$ cat src/rtl/adder_arb_pkg.sv
// Shared types for the adder arbiter.
//   operand_t  : default-width operand
//   req_idx_t  : requester index, wide enough for the largest supported NREQ (8)
//   owner_t    : lock owner (valid flag + requester index)
//   idx_inc    : requester index increment, wrapping at n-1 -> 0
package adder_arb_pkg;

  localparam int W_DEF    = 8;
  localparam int NREQ_DEF = 4;
  localparam int NREQ_MAX = 8;

  typedef logic [W_DEF-1:0] operand_t;
  typedef logic [$clog2(NREQ_MAX)-1:0] req_idx_t;

  typedef struct packed {
    logic     valid;
    req_idx_t idx;
  } owner_t;

  function automatic req_idx_t idx_inc(input req_idx_t i, input int n);
    return (int'(i) == n - 1) ? '0 : i + req_idx_t'(1);
  endfunction

endpackage

$ cat src/rtl/addera.sv
// Combinational W-bit adder with carry in/out.
//   a, b  : operands
//   c_in  : carry-in
//   sum   : W-bit modulo sum
//   c_out : carry-out
module addera #(
  parameter int W = 8
) (
  input  logic [W-1:0] a,
  input  logic [W-1:0] b,
  input  logic         c_in,
  output logic [W-1:0] sum,
  output logic         c_out
);

  assign {c_out, sum} = {1'b0, a} + {1'b0, b} + {{W{1'b0}}, c_in};

endmodule

$ cat src/rtl/rr_arbiter.sv
// Round-robin arbiter with lock-owner override (purely combinational).
//   req          : per-requester request
//   owner        : current lock owner
//   ptr          : round-robin priority pointer
//   gnt          : one-hot grant
//   gnt_idx      : index of the granted requester
//   gnt_any      : a grant was issued
//   gnt_cont     : the grant continues a locked chain
//   release_lock : owner is valid but no longer requesting
//   eff_ptr      : pointer actually used for this cycle's scan
module rr_arbiter
  import adder_arb_pkg::*;
#(
  parameter int NREQ = 4
) (
  input  logic [NREQ-1:0] req,
  input  owner_t          owner,
  input  req_idx_t        ptr,
  output logic [NREQ-1:0] gnt,
  output req_idx_t        gnt_idx,
  output logic            gnt_any,
  output logic            gnt_cont,
  output logic            release_lock,
  output req_idx_t        eff_ptr
);

  logic owner_req;

  always_comb begin
    owner_req = 1'b0;
    for (int i = 0; i < NREQ; i++) begin
      if (int'(owner.idx) == i) owner_req = req[i];
    end
  end

  always_comb begin
    int j;
    gnt          = '0;
    gnt_idx      = '0;
    gnt_any      = 1'b0;
    gnt_cont     = 1'b0;
    release_lock = 1'b0;
    eff_ptr      = ptr;
    j            = 0;
    if (owner.valid && owner_req) begin
      gnt_any  = 1'b1;
      gnt_cont = 1'b1;
      gnt_idx  = owner.idx;
      for (int i = 0; i < NREQ; i++) begin
        if (int'(owner.idx) == i) gnt[i] = 1'b1;
      end
    end else begin
      // A stale owner hands priority to its neighbour before the scan.
      if (owner.valid) begin
        release_lock = 1'b1;
        eff_ptr      = idx_inc(owner.idx, NREQ);
      end
      for (int k = 0; k < NREQ; k++) begin
        j = int'(eff_ptr) + k;
        if (j >= NREQ) j = j - NREQ;
        if (!gnt_any && req[j]) begin
          gnt_any = 1'b1;
          gnt_idx = req_idx_t'(j);
          gnt[j]  = 1'b1;
        end
      end
    end
  end

endmodule

$ cat src/rtl/adder_arbiter.sv
// Shares one addera among NREQ requesters. Round-robin grants; a locked
// requester keeps the grant and chains carry-out into the next add.
//   clk, rst_n : clock, asynchronous active-low reset
//   req, lock  : per-requester request and chain lock
//   op_a, op_b : per-requester operands
//   op_cin     : per-requester carry-in (ignored on chained grants)
//   gnt        : one-hot combinational grant
//   rsp_valid  : one-hot registered result strobe (one cycle after grant)
//   rsp_sum    : registered sum, held while rsp_valid=0
//   rsp_cout   : registered carry-out, held while rsp_valid=0
module adder_arbiter
  import adder_arb_pkg::*;
#(
  parameter int NREQ = 4,
  parameter int W    = 8
) (
  input  logic                  clk,
  input  logic                  rst_n,
  input  logic [NREQ-1:0]       req,
  input  logic [NREQ-1:0]       lock,
  input  logic [NREQ-1:0][W-1:0] op_a,
  input  logic [NREQ-1:0][W-1:0] op_b,
  input  logic [NREQ-1:0]       op_cin,
  output logic [NREQ-1:0]       gnt,
  output logic [NREQ-1:0]       rsp_valid,
  output logic [W-1:0]          rsp_sum,
  output logic                  rsp_cout
);

  req_idx_t        ptr_q, ptr_d;
  owner_t          owner_q, owner_d;
  logic            carry_q, carry_d;

  logic [NREQ-1:0] gnt_arb;
  req_idx_t        gnt_idx;
  logic            gnt_any, gnt_cont, release_lock;
  req_idx_t        eff_ptr;

  logic [W-1:0]    add_a_p0, add_b_p0, sum_p0;
  logic            cin_p0, cout_p0, lock_p0, opcin_p0;

  logic [NREQ-1:0] vld_p1;
  logic [W-1:0]    sum_p1;
  logic            cout_p1;

  rr_arbiter #(.NREQ(NREQ)) u_arb (
    .req          (req),
    .owner        (owner_q),
    .ptr          (ptr_q),
    .gnt          (gnt_arb),
    .gnt_idx      (gnt_idx),
    .gnt_any      (gnt_any),
    .gnt_cont     (gnt_cont),
    .release_lock (release_lock),
    .eff_ptr      (eff_ptr)
  );

  assign gnt = rst_n ? gnt_arb : '0;

  // Stage p0: operand select from the one-hot grant, shared adder
  always_comb begin
    add_a_p0 = '0;
    add_b_p0 = '0;
    lock_p0  = 1'b0;
    opcin_p0 = 1'b0;
    for (int i = 0; i < NREQ; i++) begin
      add_a_p0 = add_a_p0 | (op_a[i] & {W{gnt_arb[i]}});
      add_b_p0 = add_b_p0 | (op_b[i] & {W{gnt_arb[i]}});
      lock_p0  = lock_p0  | (lock[i]   & gnt_arb[i]);
      opcin_p0 = opcin_p0 | (op_cin[i] & gnt_arb[i]);
    end
  end

  assign cin_p0 = gnt_cont ? carry_q : opcin_p0;

  addera #(.W(W)) u_add (
    .a     (add_a_p0),
    .b     (add_b_p0),
    .c_in  (cin_p0),
    .sum   (sum_p0),
    .c_out (cout_p0)
  );

  always_comb begin
    ptr_d   = ptr_q;
    owner_d = owner_q;
    carry_d = carry_q;
    if (release_lock) begin
      owner_d = '0;
      carry_d = 1'b0;
      ptr_d   = eff_ptr;
    end
    if (gnt_any) begin
      if (lock_p0) begin
        owner_d.valid = 1'b1;
        owner_d.idx   = gnt_idx;
        carry_d       = cout_p0;
      end else begin
        owner_d = '0;
        carry_d = 1'b0;
        ptr_d   = idx_inc(gnt_idx, NREQ);
      end
    end
  end

  always_ff @(posedge clk or negedge rst_n) begin
    if (!rst_n) begin
      ptr_q   <= '0;
      owner_q <= '0;
      carry_q <= 1'b0;
    end else begin
      ptr_q   <= ptr_d;
      owner_q <= owner_d;
      carry_q <= carry_d;
    end
  end

  // Stage p1: registered response bus
  always_ff @(posedge clk or negedge rst_n) begin
    if (!rst_n) begin
      vld_p1  <= '0;
      sum_p1  <= '0;
      cout_p1 <= 1'b0;
    end else begin
      vld_p1 <= gnt_arb;
      if (gnt_any) begin
        sum_p1  <= sum_p0;
        cout_p1 <= cout_p0;
      end
    end
  end

  assign rsp_valid = vld_p1;
  assign rsp_sum   = sum_p1;
  assign rsp_cout  = cout_p1;

endmodule
$ cat config.mk
export PLATFORM = ihp-sg13g2
export DESIGN_NAME = adder_arbiter
export DESIGN_NICKNAME = d
export VERILOG_FILES = /design/src/rtl/adder_arb_pkg.sv /design/src/rtl/addera.sv /design/src/rtl/rr_arbiter.sv /design/src/rtl/adder_arbiter.sv
export SDC_FILE = /design/constraint.sdc
export NUM_CORES = 1
export LEC_CHECK = 0
export BUFFER_PORTS_ARGS = -buffer_cell sg13g2_buf_2
export CORE_UTILIZATION = 28
export DETAILED_ROUTE_END_ITERATION = 8
export PLACE_DENSITY = 0.51
export SLEW_MARGIN = 20
export SYNTH_ARGS = -nofsm -noshare
export SYNTH_HDL_FRONTEND = slang
export SYNTH_SLANG_ARGS = --single-unit
$ cat constraint.sdc
create_clock -name clk -period 3 [get_ports clk]
set_input_delay 0.45 -clock clk [delete_from_list [all_inputs] [get_ports clk]]
set_output_delay 0.45 -clock clk [all_outputs]
set_load 0.1 [all_outputs]
==> impl_metrics.tcl, run 1 <==
set metrics [dict create \
    hold_path.startpoint "ptr_q[2]" \
    worst_path_max_delay_cell "sg13g2_dfrbpq_2" \
    sequential_area_share_after_synthesis_pct 22.4 \
    worstSetupStartpoint "owner_q[1]" \
    fanout_violations 0 \
    grt_pass1_wl_um 19600 \
    detailroute.via_count 2866 \
    boundaryPins 95 \
    remaining_drc_errors 0 \
    timing.max_slew.rel_slack_pct 87.4 \
    final.period_utilization_pct 91.8 \
    synthToLayoutAreaGrowth_pct 21.3 \
    cts_max_level 2 \
    holdCritPathClass "flop to flop" \
    synth_fp_nets 440 \
    final_net_count 554 \
    drt_wl_total_um 12700 \
    vias_per_cell 6.05 \
    die_area_sq_mm 0.0256 \
    numClockSinks 20 \
    synth_compound_area_share_pct 30.3 \
    synthSimpleGateAreaFrac_pct 29.6 \
    largest_net_degree_at_the_start_of_global_routing 9 \
    gp_routability_congestion 0.590 \
    critPathLaunchType "flop" \
    n_fill_cell 1044 \
    synth.area.mux_share_pct 4.14 \
    post_synth.cell_area_avg_sq_um 12.1 \
    skew_ps 4.17 \
    reg2reg_from "owner_q[3]" \
    timing.critical_path.slowest_cell_delay_ps 250 \
    critical_path_class "flop to primary output" \
    sequential_cell_area_sq_um 982 \
    fin_tns_setup_ps 0 \
    post_synth_xor_area_fraction_pct 4.97 \
    n_tap_cell 0 \
    outcome "finished, final reports clean" \
    cts-root-to-sink-buffers 2 \
    grt_overflow 0 \
    post-route-min-period_ps 2760 \
    wl_per_cell_um 26.9 \
    diodes 0 \
    clkTransAtPathRegs_ps 40 \
    insertion_delay_ps 190 \
    drtAntennaViolNets 0 \
    finalHoldViolCount 0 \
    placement.io_buffers 94 \
    worstSetupEndpointType "primary output" \
    first_global_vias 2957 \
    die_h_um 160 \
    worst_pin_slew_ps 315 \
    grt_setup_unrepaired "false" \
    synth_area_sq_mm 0.00438 \
    crit_family "buffers and inverters" \
    die-width_um 160 \
    critPathMaxFanout 8 \
    critical_path.cell_chain "buf_2 > mux2_1 > a22oi_1 > buf_1 > mux2_1 > a221oi_1 > a21o_2 > buf_1 > buf_1 > and2_1 > buf_2" \
    count_of_endpoints_failing_setup_in_the_final_report 0 \
    placementRows 32 \
    cpMostUsedCell "sg13g2_buf_1" \
    ys_warn_count 1 \
    multiInputGateArea_sq_mm 0.00302 \
    yosys_register_bits 20 \
    mostFrequentLayoutCell "sg13g2_buf_2" \
    dpl.hpwl_um 10900 \
    syn_inst 362 \
    synth_comb_area_leader "compound AO/OA/AOI/OAI gates" \
    drtPass1Iterations 4 \
    critPathBufInv 5 \
    drt_iter0_markers 171 \
    cts-buffers-inserted 5 \
    globalRouteTotalUtil_pct 6.59 \
    timing.fmax_ghz 0.363 \
    leading_cell_types_in_the_layout_fill_and_taps_excluded "sg13g2_buf_2 (104), sg13g2_nand2_1 (54), sg13g2_o21ai_1 (46)" \
    cts_tree "built" \
    maxCapViolations 0 \
    timing.critical_path.required_ps 2550 \
    drive_above_1_share_pct 24.9 \
    ctsRootBufferMaster "sg13g2_buf_4" \
    post_synth_num_cell_types 32 \
    grt_antenna_before_repair 0 \
    final_report_max_slew_violation_count 0 \
    initial_core_util_pct 29.1 \
    core_region_area_sq_mm 0.0150 \
    timing.critical_path.arrival_ps 2310 \
]
[metal layers]
layer	vias up	routed length, um	global-route usage, %
Metal1	1522	-	-
Metal2	1303	6970	16.6
Metal3	41	5640	10.5
Metal4	0	136	0
Metal5	-	0	0
[through the flow]
step / util (%) / hold slack (ps) / setup slack, ps / instances / instance area [sq um]
4_1_cts: 35.1 / 288 / 92.3 / 471 / 5290
3_3_place_gp: 34.7 / 279 / 179 / 466 / 5210
5_1_grt: 35.3 / 308 / 7.41 / 474 / 5310
6_report: 35.3 / 291 / 245 / 474 / 5310
2_1_floorplan: - / 258 / 677 / 362 / 4380
3_5_place_dp: 34.7 / 278 / 102 / 466 / 5210
[kinds of logic (layout without fill, tap and decap cells)]
logic type,Yosys count,after routing
buffers and inverters,43,155
muxes,10,10
DFF,20,20
and+or+nand+nor,150,150
AOI/OAI and AO/OA,124,124
xor gates and xnor gates,15,15
[final cells by class]
class | instances | area share [%]
Timing Repair Buffer | 127 | 20.9
Clock buffer | 5 | 1.37
Inverter | 23 | 2.39
Multi-Input combinational cell | 299 | 56.9
Sequential cell | 20 | 18.5
[worst reg2reg max path, stage by stage, from the launching register on]
cell,delay [ps]
sg13g2_dfrbpq_1,230
sg13g2_buf_2,150
sg13g2_buf_1,100
sg13g2_nor3_1,170
sg13g2_or2_1,150
sg13g2_a22oi_1,120
sg13g2_or3_1,290
sg13g2_nand2_2,140
sg13g2_a221oi_1,120
sg13g2_o21ai_1,250
sg13g2_o21ai_1,180
sg13g2_o21ai_1,170
sg13g2_nand4_1,200
sg13g2_a21oi_2,130
sg13g2_xnor2_1,110
sg13g2_a21o_1,80
[cell usage after synthesis]
cell / number / area (sq um)
sg13g2_nand2_1: 54 / 392
sg13g2_o21ai_1: 46 / 417
sg13g2_a21oi_1: 22 / 200
sg13g2_inv_1: 22 / 120
sg13g2_a22oi_1: 21 / 228
sg13g2_dfrbpq_1: 20 / 980
sg13g2_nor2_1: 19 / 138
sg13g2_a221oi_1: 17 / 247
sg13g2_a21o_1: 15 / 191
sg13g2_and2_1: 15 / 136
sg13g2_nand3_1: 15 / 136
sg13g2_nand2b_1: 12 / 109
sg13g2_xnor2_1: 11 / 160
sg13g2_mux2_1: 10 / 181
sg13g2_nor2b_1: 8 / 72.6
sg13g2_buf_2: 7 / 63.5
sg13g2_buf_1: 5 / 36.3
sg13g2_or2_1: 5 / 45.4
sg13g2_buf_4: 4 / 58.1
sg13g2_buf_8: 4 / 94.3
sg13g2_nand4_1: 4 / 43.5
sg13g2_or3_1: 4 / 50.8
sg13g2_xor2_1: 4 / 58.1
sg13g2_a21oi_2: 3 / 43.5
sg13g2_and3_1: 3 / 38.1
sg13g2_nand3b_1: 3 / 38.1
sg13g2_nor3_1: 3 / 27.2
sg13g2_and4_1: 2 / 29.0
sg13g2_inv_2: 1 / 7.26
sg13g2_nand2_2: 1 / 10.9
sg13g2_nand2b_2: 1 / 14.5
sg13g2_nor2b_2: 1 / 12.7
[registers in the layout, indices dropped and copies added, names as in the netlist]
signal / cells
rsp_sum: 8
rsp_cout: 1
owner_q: 3
carry_q: 1
ptr_q: 3
rsp_valid: 4
[worst paths after layout]
path                                 to  slack, ps  cells after the start
max                              gnt[1]        240                     11
min in group asynchronous  rsp_valid[0]        460                      1
max reg2reg                  rsp_sum[6]        280                     15
max in group asynchronous    owner_q[0]       2040                      3
min                            ptr_q[2]        290                      2
min reg2reg                    ptr_q[2]        290                      2
[what timing repair did]
item,CTS,global route
setup buffers,0,3
hold buffers,0,0
gates resized for setup,0,2
setup endpoints to repair,0,10
Power of run 1 is not shown: default switching activity piles up to over one toggle a cycle in this logic, so the estimate is an artifact.
==> inputs of run 2 (changes only) <==
--- a/config.mk
+++ b/config.mk
@@ -8,2 +8,3 @@
 export BUFFER_PORTS_ARGS = -buffer_cell sg13g2_buf_2
+export CORE_MARGIN = 18
 export CORE_UTILIZATION = 28
==> constraint.sdc (replaced) <==
create_clock -name clk -period 3 [get_ports clk]
set_input_delay 0.6 -clock clk [delete_from_list [all_inputs] [get_ports clk]]
set_output_delay 0.6 -clock clk [all_outputs]
set_load 0.1 [all_outputs]
==> impl_metrics.tcl, run 2 (synthesis gave the netlist of run 1 again) <==
set metrics [dict create \
    numClockSinks 20 \
    grt_pass1_wl_um 19900 \
    r2r_slack_ps 260 \
    reg2reg_depth 17 \
    leading_cell_types_in_the_layout_fill_and_taps_excluded "sg13g2_buf_2 (101), sg13g2_nand2_1 (54), sg13g2_o21ai_1 (46)" \
    gp_routability_congestion 0.593 \
    outcome "finished, final reports clean" \
    drtAntennaViolNets 0 \
    skew_ps 3.02 \
    cts-buffers-inserted 5 \
    critical_path_class "input pin to primary output" \
    diodes 0 \
    cts_max_level 2 \
    vias_per_cell 6.15 \
    die_h_um 161 \
    cts_tree "built" \
    grt_setup_unrepaired "false" \
    reg2reg_from "owner_q[1]" \
    remaining_drc_errors 0 \
    post-route-min-period_ps 2850 \
    timing.critical_path.required_ps 2400 \
    drt_wl_total_um 13100 \
    globalRouteTotalUtil_pct 6.69 \
    worstSetupEndpointType "primary output" \
    timing.fmax_ghz 0.350 \
    drt_iter0_markers 247 \
    final_report_max_slew_violation_count 0 \
    timing.max_slew.rel_slack_pct 87.0 \
    drtPass1Iterations 4 \
    die_area_sq_mm 0.0259 \
    detailroute.via_count 2938 \
    worst_pin_slew_ps 325 \
    dpl.hpwl_um 11300 \
    drive_above_1_share_pct 23.8 \
    die-width_um 161 \
    grt_antenna_before_repair 0 \
    largest_register_ff_count 8 \
    place_area_sq_mm 0.00527 \
    r2r_end "rsp_sum[7]" \
    cts-root-to-sink-buffers 2 \
    boundaryPins 95 \
    insertion_delay_ps 180 \
    wl_per_cell_um 27.3 \
    synthToLayoutAreaGrowth_pct 22.2 \
    mostFrequentLayoutCell "sg13g2_buf_2" \
    placementRows 32 \
    timing.critical_path.arrival_ps 2250 \
    maxCapViolations 0 \
    cts_resized 0 \
    hold_path_depth 2 \
    initial_core_util_pct 29.0 \
    final_net_count 558 \
    ctsRootBufferMaster "sg13g2_buf_4" \
    holdCritPathClass "flop to flop" \
    core_region_area_sq_mm 0.0151 \
    final.period_utilization_pct 95.1 \
    count_of_endpoints_failing_setup_in_the_final_report 0 \
    timing.critical_path.to "gnt[3]" \
    fanout_violations 0 \
    critPathLaunchType "input pin" \
    grt_overflow 0 \
    fin_area_sq_mm 0.00535 \
    first_global_vias 3035 \
    clkTransAtPathRegs_ps 40 \
    finalHoldViolCount 0 \
    critPathMaxFanout 8 \
    largest_net_degree_at_the_start_of_global_routing 9 \
    ctsHoldBuffers 0 \
    n_tap_cell 0 \
    placement.io_buffers 94 \
    worstSetupStartpoint "req[0]" \
]
-- run 2: cell count changes in the layout (fill, tap and decap cells not counted), sizes merged --
cell,previous run,this run
buf,132,136
-- run 2: metal layers --
layer   global-route usage, %  routed length, um
Metal2                   16.6               6870
Metal3                   10.8               5830
Metal4                      0                368
Metal5                      0                  0
-- run 2: critical path: stages --
cell and delay (ps):
sg13g2_buf_2 100, sg13g2_mux2_1 150, sg13g2_a22oi_1 170, sg13g2_buf_1 150, sg13g2_and3_1 100, sg13g2_a21o_1 120, sg13g2_a221oi_1 130, sg13g2_buf_1 180
sg13g2_buf_2 160, sg13g2_buf_8 100, sg13g2_and2_1 80, sg13g2_buf_2 210
-- run 2: area by class of cell --
type                       instances  area (sq um)
multi-input combinational        299          3020
sequential                        20           980
inverter                          23           127
timing repair buffer             131          1150
clock buffer                       5          72.6
fill                            1071          9750
-- run 2: repair_timing --
action	4_1_cts	5_1_grt
endpoints found under the setup margin	0	4
hold endpoints to repair	0	0
setup buffers	0	1
-- run 2: worst min-delay path by stage --
stage | startpoint | slack, ps | endpoint
floorplan | ptr_q[2] | 260 | ptr_q[2]
global placement | ptr_q[2] | 290 | ptr_q[2]
detailed placement | ptr_q[2] | 290 | ptr_q[2]
CTS | ptr_q[2] | 300 | ptr_q[2]
global route | ptr_q[2] | 320 | ptr_q[2]
finish | ptr_q[2] | 290 | ptr_q[2]
-- run 2: metrics by stage --
stage               setup TNS (ps)  util [%]  worst slack (ps)  std cells  hold WS, ps
floorplan                        0         -               445        362          258
global placement                 0      34.9              9.55        472          285
detailed placement           -9.76      34.9             -9.76        472          290
CTS                              0      35.4              97.9        477          298
global route                     0      35.4              4.97        478          321
finish                           0      35.4               146        478          290
Power of run 2 is left out for the same reason.
==> inputs of run 3 (changes only) <==
- SKIP_LAST_GASP: not set -> 1
- SYNTH_HIERARCHICAL: not set -> 1
==> impl_metrics.tcl, run 3 <==
set metrics [dict create \
    outcome "finished, final reports clean" \
    insertion_delay_ps 190 \
    largest_net_degree_at_the_start_of_global_routing 9 \
    drtPass1Iterations 4 \
    maxCapViolations 0 \
    critical_path_class "flop to primary output" \
    timing.max_slew.rel_slack_pct 82.6 \
    numClockSinks 21 \
    detailroute.via_count 2807 \
    dpl.hpwl_um 10200 \
    finalHoldViolCount 0 \
    wl_per_cell_um 26.9 \
    remaining_drc_errors 0 \
    worst_path_max_delay_cell "sg13g2_dfrbpq_1" \
    globalRouteTotalUtil_pct 6.27 \
    worst_pin_slew_ps 435 \
    synth_area_leaders "sg13g2_dfrbpq_1 (24%), sg13g2_a22oi_1 (11%), sg13g2_nand2_1 (7.9%)" \
    post-route-min-period_ps 2760 \
    grt_pass1_wl_um 18300 \
    drive_above_1_share_pct 25.7 \
    grt_setup_unrepaired "false" \
    largest_register_ff_count 8 \
    ctsHoldBuffers 0 \
    first_global_vias 2808 \
    diodes 0 \
    die_h_um 159 \
    drtAntennaViolNets 0 \
    synthDominantCellAreaShare_pct 24.3 \
    leading_cell_types_in_the_layout_fill_and_taps_excluded "sg13g2_buf_2 (99), sg13g2_nand2_1 (46), sg13g2_a22oi_1 (43)" \
    drt_wl_total_um 12100 \
    n_tap_cell 0 \
    cts_tree "built" \
    holdCritPathClass "flop to flop" \
    synth_flop_cell "sg13g2_dfrbpq_1" \
    syn_inst 332 \
    ys_warn_count 5 \
    synth_largest_area_cell "sg13g2_dfrbpq_1" \
    critPathLaunchType "flop" \
    vias_per_cell 6.21 \
    post_synth.cell_area_avg_sq_um 12.8 \
    count_of_endpoints_failing_setup_in_the_final_report 0 \
    initial_core_util_pct 28.6 \
    synth_area_sq_mm 0.00424 \
    ctsRootBufferMaster "sg13g2_buf_4" \
    final.period_utilization_pct 91.9 \
    cts_max_level 2 \
    critPathMaxFanout 8 \
    timing.fmax_ghz 0.363 \
    placement.io_buffers 94 \
    grt_antenna_before_repair 0 \
    yosys_register_bits 21 \
    boundaryPins 95 \
    timing.critical_path.arrival_ps 2160 \
    gp_routability_congestion 0.631 \
    final_report_max_slew_violation_count 0 \
    cts-root-to-sink-buffers 2 \
    metal4_usage_pct 0 \
    core_region_area_sq_mm 0.0148 \
    sequential_area_share_after_synthesis_pct 24.3 \
    grt_overflow 0 \
    timing.critical_path.slowest_cell_delay_ps 220 \
    grt_peak_use_layer "Metal2" \
    grtUsagemetal3_pct 10.2 \
    final_net_count 529 \
    grt_use_metal2_pct 15.5 \
    mostFrequentLayoutCell "sg13g2_buf_2" \
    worstSetupEndpointType "primary output" \
    skew_ps 3.80 \
    placementRows 32 \
    fin_tns_setup_ps 0 \
    clkTransAtPathRegs_ps 40 \
    timing.critical_path.required_ps 2400 \
    commonest_cells_in_the_netlist "sg13g2_nand2_1 (46), sg13g2_a22oi_1 (43), sg13g2_o21ai_1 (33)" \
    die_area_sq_mm 0.0253 \
    critical_path.cell_chain "buf_1 > buf_2 > xnor2_1 > a21oi_2 > a21oi_1 > a221oi_1 > nor2_1 > a22oi_1 > buf_2 > buf_8 > buf_1 > and2_1 > buf_16" \
    synth_fp_nets 410 \
    post_synth_num_cell_types 30 \
    yosys.cell_count.top_type "sg13g2_nand2_1" \
    cts-buffers-inserted 5 \
    die-width_um 159 \
    synthToLayoutAreaGrowth_pct 24.9 \
    fanout_violations 0 \
    drt_iter0_markers 178 \
]
[run 3: changes by cell type in the layout (fill, tap and decap cells not counted), moves of 3 or more]
cell	change
sg13g2_nand4_1	+4
sg13g2_mux2_1	+8
sg13g2_nor4_1	+4
sg13g2_nand2_1	-8
sg13g2_nand2b_1	-3
sg13g2_nand3_1	-7
sg13g2_o21ai_1	-13
sg13g2_a21oi_1	-7
sg13g2_a22oi_1	+22
sg13g2_nor2b_1	-5
sg13g2_buf_8	+3
sg13g2_a221oi_1	-10
sg13g2_a21o_1	-7
[run 3: worst paths after layout]
path | startpoint | endpoint | slack (ps) | cells after the start
max | owner_q[0] | gnt[2] | 240 | 13
min | carry_q | carry_q | 300 | 2
max reg2reg | owner_q[0] | rsp_sum[7] | 270 | 17
min reg2reg | carry_q | carry_q | 300 | 2
max in group asynchronous | rst_n | ptr_q[2] | 1890 | 3
min in group asynchronous | rst_n | rsp_sum[4] | 660 | 1
[run 3: cells by family (layout without fill, tap and decap cells)]
family / after synthesis / in the layout / share of synthesized area [%]
simple gates: 127 / 127 / 25.4
flops: 21 / 21 / 24.3
buf+inv: 40 / 160 / 9.55
xor+xnor: 16 / 16 / 5.48
mux: 20 / 20 / 8.65
compound gates: 108 / 108 / 26.6
[run 3: final cells by class]
cell class | count | area [sq um]
clock buffer | 5 | 72.6
clock inverter | 3 | 16.3
fill | 1020 | 9510
inverter | 19 | 103
multi-input combinational | 271 | 2810
sequential | 21 | 1030
timing repair buffer | 133 | 1260
[run 3: metal layers]
metal   wire, um  up-vias
Metal5         0        -
Metal4       448        0
Metal3      5730       87
Metal2      5970     1266
Metal1         -     1454
[run 3: repair_timing]
| item | in CTS | in global routing |
|---|---|---|
| gates resized for setup | 0 | 2 |
| setup buffers | 0 | 1 |
| setup endpoints to repair | 0 | 6 |
[run 3: through the flow]
stage	cell area [sq um]	cells	hold slack (ps)	util, %	setup slack [ps]
floorplan	4240	332	263	-	432
global placement	5190	443	299	35.1	138
detailed placement	5190	443	304	35.1	40.0
CTS	5280	451	312	35.7	156
global route	5300	452	331	35.8	4.20
finish	5300	452	305	35.8	243
[run 3: critical path: cells and delay by family, from the launching register on]
family / cells / cell delay [ps]
flops: 1 / 220
compound gates: 4 / 650
buf+inv: 6 / 810
simple gates: 2 / 200
xor+xnor: 1 / 90
Power of run 3 is left out for the same reason.
